$ cat src/rtl/cipher_pkg.sv
// cipher_pkg: shared states, constants and helpers for the cipher stream controller
package cipher_pkg;
  typedef logic [2:0] state_t;
  localparam state_t S_IDLE   = 3'd0;
  localparam state_t S_ACCEPT = 3'd1;
  localparam state_t S_CALC   = 3'd2;
  localparam state_t S_CAPT   = 3'd3;
  localparam state_t S_OUT    = 3'd4;
  localparam state_t S_DONE   = 3'd5;
  localparam logic [8:0] P_MOD       = 9'd227;
  localparam logic [7:0] NULL_CHAR   = 8'h00;
  localparam logic [7:0] LC_LO       = 8'h61;
  localparam logic [7:0] LC_HI       = 8'h7A;
  localparam logic [1:0] MODE_CIPHER = 2'b10;
  localparam logic [1:0] MODE_IDLE   = 2'b00;

  // Counter increment that sticks at 255 instead of wrapping
  function automatic logic [7:0] sat_inc(input logic [7:0] v);
    return v + {7'd0, v != 8'hFF};
  endfunction
endpackage

$ cat src/rtl/encryption.sv
// encryption: registered per-character core, Char_ciphertext = (Plaintext - Public_key) mod 227 for 'a'..'z'
module encryption
  import cipher_pkg::*;
(
  input  logic       clk,
  input  logic       rst_n,
  input  logic [1:0] mode,
  input  logic [7:0] Plaintext,
  input  logic [7:0] Public_key,
  output logic [7:0] Char_ciphertext,
  output logic       C_ready
);
  logic [8:0] diff;
  logic [8:0] wrap;
  logic       valid;
  logic [7:0] ct_d, ct_q;
  logic       rdy_d, rdy_q;

  // Subtract in 9 bits; a borrow means the result is negative and must be folded back by the modulus
  always_comb begin
    diff  = {1'b0, Plaintext} - {1'b0, Public_key};
    wrap  = diff + P_MOD;
    valid = (Plaintext >= LC_LO) && (Plaintext <= LC_HI);
    ct_d  = (mode == MODE_CIPHER) ? (valid ? (diff[8] ? wrap[7:0] : diff[7:0]) : NULL_CHAR) : ct_q;
    rdy_d = (mode == MODE_CIPHER) ? valid : rdy_q;
  end

  // Result register, refreshed only while the controller requests a cipher
  always_ff @(posedge clk or negedge rst_n) begin
    if (!rst_n) begin
      ct_q  <= '0;
      rdy_q <= 1'b0;
    end else begin
      ct_q  <= ct_d;
      rdy_q <= rdy_d;
    end
  end

  assign Char_ciphertext = ct_q;
  assign C_ready         = rdy_q;
endmodule

$ cat src/rtl/cipher_stream_ctrl.sv
// cipher_stream_ctrl: message-level FSM feeding one character at a time through the encryption core
module cipher_stream_ctrl
  import cipher_pkg::*;
#(
  parameter int MAX_LEN = 255
) (
  input  logic       clk,
  input  logic       rst_n,
  input  logic       start,
  input  logic       abort,
  input  logic [7:0] key,
  input  logic       in_valid,
  input  logic [7:0] in_char,
  output logic       in_ready,
  output logic       out_valid,
  output logic [7:0] out_char,
  output logic       out_err,
  input  logic       out_ready,
  output logic       busy,
  output logic       done,
  output logic       cfg_err,
  output logic       len_ovf,
  output logic [7:0] char_count,
  output logic [7:0] err_count
);
  localparam logic [7:0] MAX_L = 8'(MAX_LEN);

  state_t     state_d, state_q;
  logic [7:0] key_d, key_q, ch_d, ch_q, out_char_d, out_char_q;
  logic [7:0] char_count_d, char_count_q, err_count_d, err_count_q;
  logic       out_err_d, out_err_q, len_ovf_d, len_ovf_q, cfg_err_d, cfg_err_q;
  logic [7:0] core_ct;
  logic       core_rdy;
  logic [1:0] mode;

  assign mode = (state_q == S_CALC || state_q == S_CAPT) ? MODE_CIPHER : MODE_IDLE;

  encryption u_core (
    .clk             (clk),
    .rst_n           (rst_n),
    .mode            (mode),
    .Plaintext       (ch_q),
    .Public_key      (key_q),
    .Char_ciphertext (core_ct),
    .C_ready         (core_rdy)
  );

  // Next-state and datapath updates; abort overrides everything and freezes the counters
  always_comb begin
    state_d      = state_q;
    key_d        = key_q;
    ch_d         = ch_q;
    out_char_d   = out_char_q;
    out_err_d    = out_err_q;
    char_count_d = char_count_q;
    err_count_d  = err_count_q;
    len_ovf_d    = len_ovf_q;
    cfg_err_d    = 1'b0;
    if (abort && state_q != S_IDLE) state_d = S_IDLE;
    else case (state_q)
      S_IDLE: if (start) begin
        if (key != NULL_CHAR && {1'b0, key} < P_MOD) begin
          key_d        = key;
          char_count_d = '0;
          err_count_d  = '0;
          len_ovf_d    = 1'b0;
          state_d      = S_ACCEPT;
        end else cfg_err_d = 1'b1;
      end
      S_ACCEPT: if (in_valid) begin
        ch_d    = (in_char == NULL_CHAR) ? ch_q : in_char;
        state_d = (in_char == NULL_CHAR) ? S_DONE : S_CALC;
      end
      S_CALC: state_d = S_CAPT;
      S_CAPT: begin
        out_char_d   = core_ct;
        out_err_d    = !core_rdy;
        char_count_d = sat_inc(char_count_q);
        err_count_d  = core_rdy ? err_count_q : sat_inc(err_count_q);
        state_d      = S_OUT;
      end
      S_OUT: if (out_ready) begin
        len_ovf_d = len_ovf_q | (char_count_q == MAX_L);
        state_d   = (char_count_q == MAX_L) ? S_DONE : S_ACCEPT;
      end
      default: state_d = S_IDLE;
    endcase
  end

  // State and datapath registers, all cleared by the asynchronous reset
  always_ff @(posedge clk or negedge rst_n) begin
    if (!rst_n) begin
      state_q      <= S_IDLE;
      key_q        <= '0;
      ch_q         <= '0;
      out_char_q   <= '0;
      out_err_q    <= 1'b0;
      char_count_q <= '0;
      err_count_q  <= '0;
      len_ovf_q    <= 1'b0;
      cfg_err_q    <= 1'b0;
    end else begin
      state_q      <= state_d;
      key_q        <= key_d;
      ch_q         <= ch_d;
      out_char_q   <= out_char_d;
      out_err_q    <= out_err_d;
      char_count_q <= char_count_d;
      err_count_q  <= err_count_d;
      len_ovf_q    <= len_ovf_d;
      cfg_err_q    <= cfg_err_d;
    end
  end

  assign busy       = state_q != S_IDLE;
  assign in_ready   = state_q == S_ACCEPT;
  assign out_valid  = state_q == S_OUT;
  assign done       = state_q == S_DONE;
  assign out_char   = out_char_q;
  assign out_err    = out_err_q;
  assign cfg_err    = cfg_err_q;
  assign len_ovf    = len_ovf_q;
  assign char_count = char_count_q;
  assign err_count  = err_count_q;
endmodule

$ cat config.mk
export PLATFORM = asap7
export DESIGN_NAME = cipher_stream_ctrl
export DESIGN_NICKNAME = d
export VERILOG_FILES = /design/src/rtl/cipher_pkg.sv /design/src/rtl/encryption.sv /design/src/rtl/cipher_stream_ctrl.sv
export SDC_FILE = /design/constraint.sdc
export NUM_CORES = 1
export LEC_CHECK = 0
export BUFFER_PORTS_ARGS = -buffer_cell BUFx2_ASAP7_75t_R
export CELL_PAD_IN_SITES_DETAIL_PLACEMENT = 0
export CELL_PAD_IN_SITES_GLOBAL_PLACEMENT = 1
export CORE_MARGIN = 1.5
export CORE_UTILIZATION = 46
export CORNER = BC
export DETAILED_ROUTE_END_ITERATION = 16
export PLACE_DENSITY = 0.82
export SYNTH_ARGS = -nofsm -noshare
export SYNTH_HDL_FRONTEND = slang
export SYNTH_SLANG_ARGS = --single-unit
export TNS_END_PERCENT = 100
$ cat constraint.sdc
# times in ps, capacitances in fF
create_clock -name clk -period 300 [get_ports clk]
set_input_delay 0 -clock clk [delete_from_list [all_inputs] [get_ports clk]]
set_output_delay 0 -clock clk [all_outputs]
set_load 1 [all_outputs]
==> summary.md, run 1 <==
| Metric | Value |
|---|---|
| Die boundary height | 13.3 um |
| Area of the core | 102 um^2 |
| Maximum number of pins on one net before global-route repair | 49 |
| Cell area after synthesis | 48.6 um^2 |
| Switching power summed over all nets | 686 uW |
| Vias in the first global route | 3422 |
| Buffer levels on the longest clock path | 2 |
| Number of iterations in the first detailed-routing pass | 4 |
| Count of instances resized after the clock tree is built | 0 |
| Setup fix buffers added after clock tree synthesis | 0 |
| Max_slew headroom | roughly half |
| Per-cell via count in the routed design | 5.89 |
| Setup violation total in the final timing report | 0 |
| Leading cell type by number of instances after synthesis | INVx1_ASAP7_75t_R |
| Number of hold violations in the final report | 0 |
| Data arrival time of the critical path | about 300 ps |
| Static leakage power | 32.1 nW |
| Number of max-slew violations in the final report | 0 |
| First-pass GRT wire length | 1530 um |
| Net count, final | 557 |
| Area delta synth->final | 29.2% |
| Actual slew at the worst max-slew pin | 162 ps |
| Class of the tightest hold or removal check | in2reg |
| Share of the synthesized area in the top cell type | 42.9% |
| Share of the clock period used by the worst path | approximately 90% |
| Count of boundary I/O pins | 53 |
| Antenna-violating nets left | 0 |
| Number of fill cells in the layout | between 500 and 600 |
| Total of max-cap violations | 0 |
| Via count | 3588 |
| Detail-routed net length per standard cell | 1.48 um |
| RSZ-0062 raised after global routing | no |
| Iter 0 DRT Violations | a little over 100 |
| Die X | about 13 um |
| Number of buffers added by the clock tree synthesis step | 5 |
| Global routing usage summed across all routing layers | 6.37% |
| Initial Utilization | 47.4% |
| Syn avg cell area | 0.137 um^2 |
| Clock input transition at the sequential cells of the worst setup and hold paths | between 30 and 40 ps |
| Post-layout min period | 270 ps |
| Number of input and output port buffers inserted | 52 |
| Leading post-synthesis cells by instance count | INVx1_ASAP7_75t_R (62), DFFASRHQNx1_ASAP7_75t_R (55), NAND2x1_ASAP7_75t_R (32), AND2x2_ASAP7_75t_R (28), AO21x1_ASAP7_75t_R (24) |
| Std cell rows | 37 |
| Most common flop cell mapped by yosys | DFFASRHQNx1_ASAP7_75t_R |
| Kind of start point of the critical path | flip-flop |
| Worst Path Required | 330 ps |
| Net switching fraction of the power | 39.5% |
| Fraction of the yosys area taken by sequential cells | 42.9% |
| Clock tree from TritonCTS | done |
| Setup Skew | 6.46 ps |
| Post-route DRC violation count | 0 |
| Antenna diode count | 0 |
| Setup Crit Path Kind | reg2reg |
| Pwr dens | 27600 mW/mm^2 |
| Crit-path max FO | 3 |
| Number of library cell types mapped by synthesis | 38 |
| Overall die area | 176 um^2 |
| Layout cell share with drive strength beyond 1 | 42.6% |
| Max H-tree Level | 2 |
| VDD IR max | 0.00995 V |
| Part of the total power dissipated in the clock network | between 8 and 9% |
| Number of synthesized register bits | 55 |
| Drt total wl | 903 um |
| Post-layout total power | between 1.5 and 2 mW |
| Internal power summed over all cells | approximately 1.0 mW |
| Max Clk Rate | around 3700 MHz |
| Sink count of the clock tree | 55 |
| Number of warning messages in the yosys log | 1 |
| Remaining global-route overflow | 0 |
| Top cells by area, synth | DFFASRHQNx1_ASAP7_75t_R (43%), NAND2x1_ASAP7_75t_R (5.8%), INVx1_ASAP7_75t_R (5.6%) |
| Later-pin clock latency in the skew report | 46 ps |
| Setup TNS after final layout | 0 ps |
| Comb power frac | 65.4% |
| Result of the run | complete, no violations |
| Sort of element at the end of the critical path | flip-flop |
| Share of flip-flops with an asynchronous set or reset after synthesis | 100% |
| Routability congestion estimate from global placement | 0.513 |
| Post-synthesis cell type with the largest combined area | DFFASRHQNx1_ASAP7_75t_R |
| Root cell of the clock tree | BUFx2_ASAP7_75t_R |
| Number of cells produced by synthesis | 354 |
| Detailed placement HPWL | between 600 and 700 um |
| Sequential share of power | 26.1% |
registers in the layout (all words and copies together), names as in the netlist:
signal	flops
ch_q	8
u_core.C_ready	1
len_ovf	1
cfg_err	1
out_err	1
u_core.Char_ciphertext	8
out_char	8
state_q	3
char_count	8
err_count	8
key_q	8
layer usage:
layer / wire (um) / GRT usage [%] / up-vias
M1: - / - / 1462
M2: 364 / 14.1 / 1955
M3: 440 / 13.1 / 150
M4: 77 / 2.55 / 21
M5: 21 / 1.32 / 0
M6: 0 / 0 / 0
M7: 0 / 0 / -
logic make-up after synthesis:
family,Yosys count,synth area share [%]
flip-flops,55,42.9
other,1,0.0900
XOR/XNOR,22,7.32
buffers and inverters,76,7.86
AND/OR/NAND/NOR,122,22.8
AO/OA/AOI/OAI,72,17.3
adder cells (fa/ha/maj),6,1.77
power by group through the flow:
stage | registers (mW) | logic (mW) | clock network (mW)
2_1_floorplan | 0.437 | 0.969 | 0
3_3_place_gp | 0.460 | 1.06 | 0
3_5_place_dp | 0.461 | 1.07 | 0
4_1_cts | 0.453 | 1.14 | 0.152
5_1_grt | 0.461 | 1.19 | 0.159
6_report | 0.453 | 1.13 | 0.148
layout by cell type (no fill, tap or decap), types with 7 or more instances in the layout:
cell                     count
INVx1_ASAP7_75t_R           62
OR3x1_ASAP7_75t_R           10
AND2x2_ASAP7_75t_R          28
OA211x2_ASAP7_75t_R          7
AO21x1_ASAP7_75t_R          24
DFFASRHQNx1_ASAP7_75t_R     55
NAND2x1_ASAP7_75t_R         32
TIEHIx1_ASAP7_75t_R         55
OA21x2_ASAP7_75t_R          16
NOR2x1_ASAP7_75t_R          15
AND3x1_ASAP7_75t_R          16
BUFx2_ASAP7_75t_R          132
XNOR2x2_ASAP7_75t_R         16
through the flow:
stage	worst slack, ps	hold WS (ps)	util (%)	cell area (um^2)	instances
5_1_grt	22.0	0.157	61.3	62.8	609
6_report	30.2	2.26	61.3	62.8	609
3_5_place_dp	40.3	14.1	55.0	56.4	526
2_1_floorplan	34.5	-16.9	-	51.0	408
3_3_place_gp	43.9	14.0	55.0	56.4	526
4_1_cts	31.6	0.666	61.2	62.7	607
critical path, cell delays in order (launching register included):
cell and delay [ps]:
DFFASRHQNx1_ASAP7_75t_R 53, INVx1_ASAP7_75t_R 15, AND2x2_ASAP7_75t_R 20, FAx1_ASAP7_75t_R 23, XNOR2x2_ASAP7_75t_R 30, XNOR2x2_ASAP7_75t_R 23, OR2x2_ASAP7_75t_R 15, OA31x2_ASAP7_75t_R 22
AND2x2_ASAP7_75t_R 19, XNOR2x1_ASAP7_75t_R 15, AO22x1_ASAP7_75t_R 17
layout make-up:
type / count / area (um^2) / share of cell area, %
inverters: 62 / 2.71 / 4.32
flip-flops and latches: 55 / 20.8 / 33.2
well taps: 74 / 2.16 / 3.43
clock inverters: 2 / 0.423 / 0.673
clock buffers: 6 / 0.598 / 0.951
tie cells: 55 / 2.41 / 3.83
multi-input cells: 222 / 23.9 / 38.1
repair buffers: 133 / 9.78 / 15.6
final timing paths:
kind | startpoint | endpoint | slack [ps] | cells past startpoint
setup / recovery | key_q[0]$_DFFE_PN0P_ | u_core.Char_ciphertext[6]$_DFFE_PN0P_ | 30 | 10
hold / removal | key[1] | key_q[1]$_DFFE_PN0P_ | 2 | 5
setup reg to reg | key_q[0]$_DFFE_PN0P_ | u_core.Char_ciphertext[6]$_DFFE_PN0P_ | 30 | 10
hold reg to reg | len_ovf$_DFFE_PN0P_ | len_ovf$_DFFE_PN0P_ | 39 | 1
max in group asynchronous | rst_n | out_char[0]$_DFFE_PN0P_ | 235 | 4
min in group asynchronous | rst_n | err_count[4]$_DFFE_PN0P_ | 3 | 3
timing repair:
item / in CTS / in global routing
hold endpoints to repair: 76 / 2
hold buffers: 73 / 2
endpoints found under the setup margin: 0 / 0
Power figures use the tool's default switching activity.
==> run 2: changes to the inputs <==
- SYNTH_HIERARCHICAL: not set -> 1
- SYNTH_MINIMUM_KEEP_SIZE: not set -> 0
==> summary.md, run 2 <==
| Metric | Value |
|---|---|
| Iter 0 DRT Violations | 140 (+39%) |
| Final std cell area, no fill | 64.4 um^2 (+2.6%) |
| Number of hold violations in the final report | 1 (+1) |
| Placed cell areas | 58.7 um^2 (+4.1%) |
| Post-layout min period | 291 ps (+21.0 ps) |
| Part of the total power dissipated in the clock network | 7.9% (-0.6 points) |
| Global routing usage summed across all routing layers | 6.61% (+0.24 points) |
| Overall die area | 183 um^2 (+4.0%) |
| Syn avg cell area | 0.133 um^2 (-3.1%) |
| Sort of element at the end of the critical path | flip-flop |
| Number of max-slew violations in the final report | 0 (unchanged) |
| Simple-gate share of the synthesized area | 25.4% (+2.6 points) |
| Root cell of the clock tree | BUFx2_ASAP7_75t_R |
| Number of cells produced by synthesis | 384 (+8.5%) |
| Antenna-violating nets left | 0 (unchanged) |
| Sequential share of power | 23.4% (-2.7 points) |
| Via count | 3920 (+9.3%) |
| Per-cell via count in the routed design | 6.19 (+5.1%) |
| Setup violation total in the final timing report | 0 (unchanged) |
| First-pass GRT wire length | 1620 um (+6.2%) |
| Later-pin clock latency in the skew report | 44 ps (-2 ps) |
| Cell area after synthesis | 51.1 um^2 (+5.2%) |
| Compound-Gate Fraction of Synth Area | 16.9% (-0.39 points) |
| Clock input transition at the sequential cells of the worst setup and hold paths | 36 ps (-3 ps) |
| Area of the core | 108 um^2 (+5.4%) |
| Adder and majority cell fraction of the synthesized area | 1.68% (-0.087 points) |
| M4 wirelength from detailed routing | 79 um (+2.6%) |
| Number of input and output port buffers inserted | 52 (unchanged) |
| Post-route DRC violation count | 0 (unchanged) |
| Number of library cell types mapped by synthesis | 45 (+18%) |
| Vias in the first global route | 3620 (+5.8%) |
| Die X | 13.5 um (+2.0%) |
| Initial Utilization | 47.3% (-0.11 points) |
| Setup crit start | ch_q[0]$_DFFE_PN0P_ |
| Leading cell type in the layout, fill and taps excluded | BUFx2_ASAP7_75t_R |
| Antenna diode count | 0 (unchanged) |
| Routability congestion estimate from global placement | 0.530 (+3.3%) |
| Crit-path max FO | 4 (+1) |
| Total of max-cap violations | 0 (unchanged) |
| Result of the run | complete, but fails checks |
| Detail-routed net length per standard cell | 1.55 um (+4.5%) |
| Leading cell type by number of instances after synthesis | INVx1_ASAP7_75t_R |
| Main combinational cell family by area after synthesis | simple AND/OR/NAND/NOR gates |
| Internal power summed over all cells | 1.09 mW (+4.1%) |
| Count of boundary I/O pins | 53 (unchanged) |
| Max Clk Rate | 3440 MHz (-7.2%) |
| Fraction of the yosys area taken by sequential cells | 40.8% (-2.1 points) |
| M2 Wirelength | 394 um (+8.2%) |
| Leading post-synthesis cells by instance count | INVx1_ASAP7_75t_R (72), DFFASRHQNx1_ASAP7_75t_R (55), AO21x1_ASAP7_75t_R (28), NAND2x1_ASAP7_75t_R (28), AND3x1_ASAP7_75t_R (25) |
| Most common flop cell mapped by yosys | DFFASRHQNx1_ASAP7_75t_R |
| Number of buffers added by the clock tree synthesis step | 5 (unchanged) |
| Setup Skew | 5.35 ps (-1.10 ps) |
| Post-layout total power | 1.80 mW (+3.8%) |
| Sink count of the clock tree | 55 (unchanged) |
| Worst Path Required | 330 ps (about the same) |
| Share of the clock period used by the worst path | 96.9% (+7.0 points) |
| Switching power summed over all nets | 710 uW (+3.4%) |
| Number of synthesized register bits | 55 (unchanged) |
| Non-filler instance count after layout | 633 (+3.9%) |
| Number of fill cells in the layout | 602 (+4.7%) |
| Share of flip-flops with an asynchronous set or reset after synthesis | 100% (unchanged) |
| Remaining global-route overflow | 0 (unchanged) |
| Violations in the final reports | hold timing |
| Net switching fraction of the power | 39.4% (-0.17 points) |
| Actual slew at the worst max-slew pin | 200 ps (+38.6 ps) |
| Layout cell share with drive strength beyond 1 | 39.0% (-3.7 points) |
| Area delta synth->final | 26.0% |
| Share of the synthesized area in the top cell type | 40.8% (-2.1 points) |
| Net count, final | 579 (+3.9%) |
| Final Worst Setup Slack | 9.17 ps (-21.0 ps) |
| Setup Crit Path Kind | reg2reg |
| Clock tree from TritonCTS | done |
| VDD IR max | 0.0122 V (+23%) |
| DP Cell Count | 558 (+6.1%) |
| Wire length on M3 | 484 um (+10%) |
| Top layer reached by signal wires | M5 |
| Post-synthesis cell type with the largest combined area | DFFASRHQNx1_ASAP7_75t_R |
| Max_slew headroom | 37.4% (-12 points) |
| Post-placement setup slack | 6.96 ps (-33.3 ps) |
| Comb power frac | 68.7% (+3.3 points) |
| Maximum number of pins on one net before global-route repair | 56 (+14%) |
| Drt total wl | 981 um (+8.6%) |
| Number of warning messages in the yosys log | 33 (+32) |
| Top cells by area, synth | DFFASRHQNx1_ASAP7_75t_R (41%), INVx1_ASAP7_75t_R (6.2%), AO21x1_ASAP7_75t_R (4.8%) |
| Kind of start point of the critical path | flip-flop |
| Xor and xnor fraction of the mapped netlist area | 6.05% (-1.3 points) |
| Static leakage power | 33.4 nW (+4.1%) |
| Pwr dens | 28000 mW/mm^2 (+1.2%) |
| Buffer levels on the longest clock path | 2 (unchanged) |
| Class of the tightest hold or removal check | in2async |
| Top library cells by usage in the layout, fill and taps aside | BUFx2_ASAP7_75t_R (120), INVx1_ASAP7_75t_R (71), DFFASRHQNx1_ASAP7_75t_R (55), TIEHIx1_ASAP7_75t_R (55), NAND2x1_ASAP7_75t_R (28) |
| Die boundary height | 13.5 um (+2.0%) |
| Worst hold-check slack | -0.365 ps (-2.62 ps) |
| Detailed placement HPWL | 727 um (+6.9%) |
| Data arrival time of the critical path | 321 ps (+21 ps) |
| Max H-tree Level | 2 (unchanged) |
| Std cell rows | 38 (+2.7%) |
| Number of iterations in the first detailed-routing pass | 3 (-1) |
| Reg2Reg Launch Point | ch_q[0]$_DFFE_PN0P_ |
-- run 2: cell count changes after synthesis, sizes merged, moves of 6 or more --
cell   previous run  this run
OAI21             1         7
AO32              2         8
OR4               5        16
INV              62        74
AND2             29        18
AND3             16        25
-- run 2: logic make-up after synthesis --
logic type | Yosys count
AOI/OAI and AO/OA | 77
xor gates and xnor gates | 19
DFF | 55
adders and majority gates | 6
other | 3
and+or+nand+nor | 137
buffers and inverters | 87
-- run 2: final cells by class --
cell class / instances / area, um^2 / area share (%)
clock buffers: 8 / 0.787 / 1.22
inverters: 74 / 3.30 / 5.11
multi-input cells: 239 / 25.6 / 39.7
flip-flops and latches: 55 / 20.8 / 32.4
well taps: 76 / 2.22 / 3.44
tie cells: 56 / 2.45 / 3.80
repair buffers: 125 / 9.27 / 14.4
-- run 2: path summary, 6_finish.rpt --
check	to	slack (ps)	cells past startpoint
max	u_core/Char_ciphertext[7]$_DFFE_PN0P_	9	12
min	state_q[0]$_DFFE_PN0P_	-0.4	3
max reg2reg	u_core/Char_ciphertext[7]$_DFFE_PN0P_	9	12
min reg2reg	u_core/Char_ciphertext[4]$_DFFE_PN0P_	39	1
max in group asynchronous	len_ovf$_DFFE_PN0P_	238	4
min in group clk	ch_q[1]$_DFFE_PN0P_	2	5
-- run 2: timing repair --
| item | CTS | global route |
|---|---|---|
| setup endpoints to repair | 1 | 1 |
| endpoints found under the hold margin | 75 | 4 |
| pin swaps | 0 | 8 |
| hold buffers | 58 | 4 |
| setup buffers | 1 | 4 |
| gates resized for setup | 0 | 2 |
-- run 2: layer usage --
layer | global-route usage (%) | vias to the layer above
M7 | 0 | -
M6 | 0 | 0
M5 | 1.57 | 0
M4 | 2.08 | 26
M3 | 13.3 | 170
M2 | 15.3 | 2162
M1 | - | 1562
-- run 2: critical path, cell delays in order, from the launching register on --
cell and delay (ps):
DFFASRHQNx1_ASAP7_75t_R 51, INVx2_ASAP7_75t_R 10, INVx1_ASAP7_75t_R 8, AND2x2_ASAP7_75t_R 18, FAx1_ASAP7_75t_R 23, BUFx3_ASAP7_75t_R 19
MAJx2_ASAP7_75t_R 18, OA21x2_ASAP7_75t_R 17, OA21x2_ASAP7_75t_R 20, XOR2x2_ASAP7_75t_R 22, OR5x1_ASAP7_75t_R 37, NAND2x1_ASAP7_75t_R 10
AO221x2_ASAP7_75t_R 21
-- run 2: metrics by stage --
stage | util, % | hold WS, ps | TNS (ps)
6_report | 59.6 | -0.365 | 0
5_1_grt | 59.6 | 0.359 | -0.182
4_1_cts | 59.0 | 0.0524 | 0
3_5_place_dp | 54.3 | 16.1 | 0
3_3_place_gp | 54.3 | 15.8 | 0
2_1_floorplan | - | -16.9 | 0
-- run 2: power groups by stage --
stage	clock network [mW]	registers, mW	logic, mW
after detailed placement	0	0.431	1.15
after global routing	0.152	0.429	1.30
final	0.142	0.422	1.24
after global placement	0	0.430	1.14
after CTS	0.144	0.422	1.20
after floorplan	0	0.424	1.04
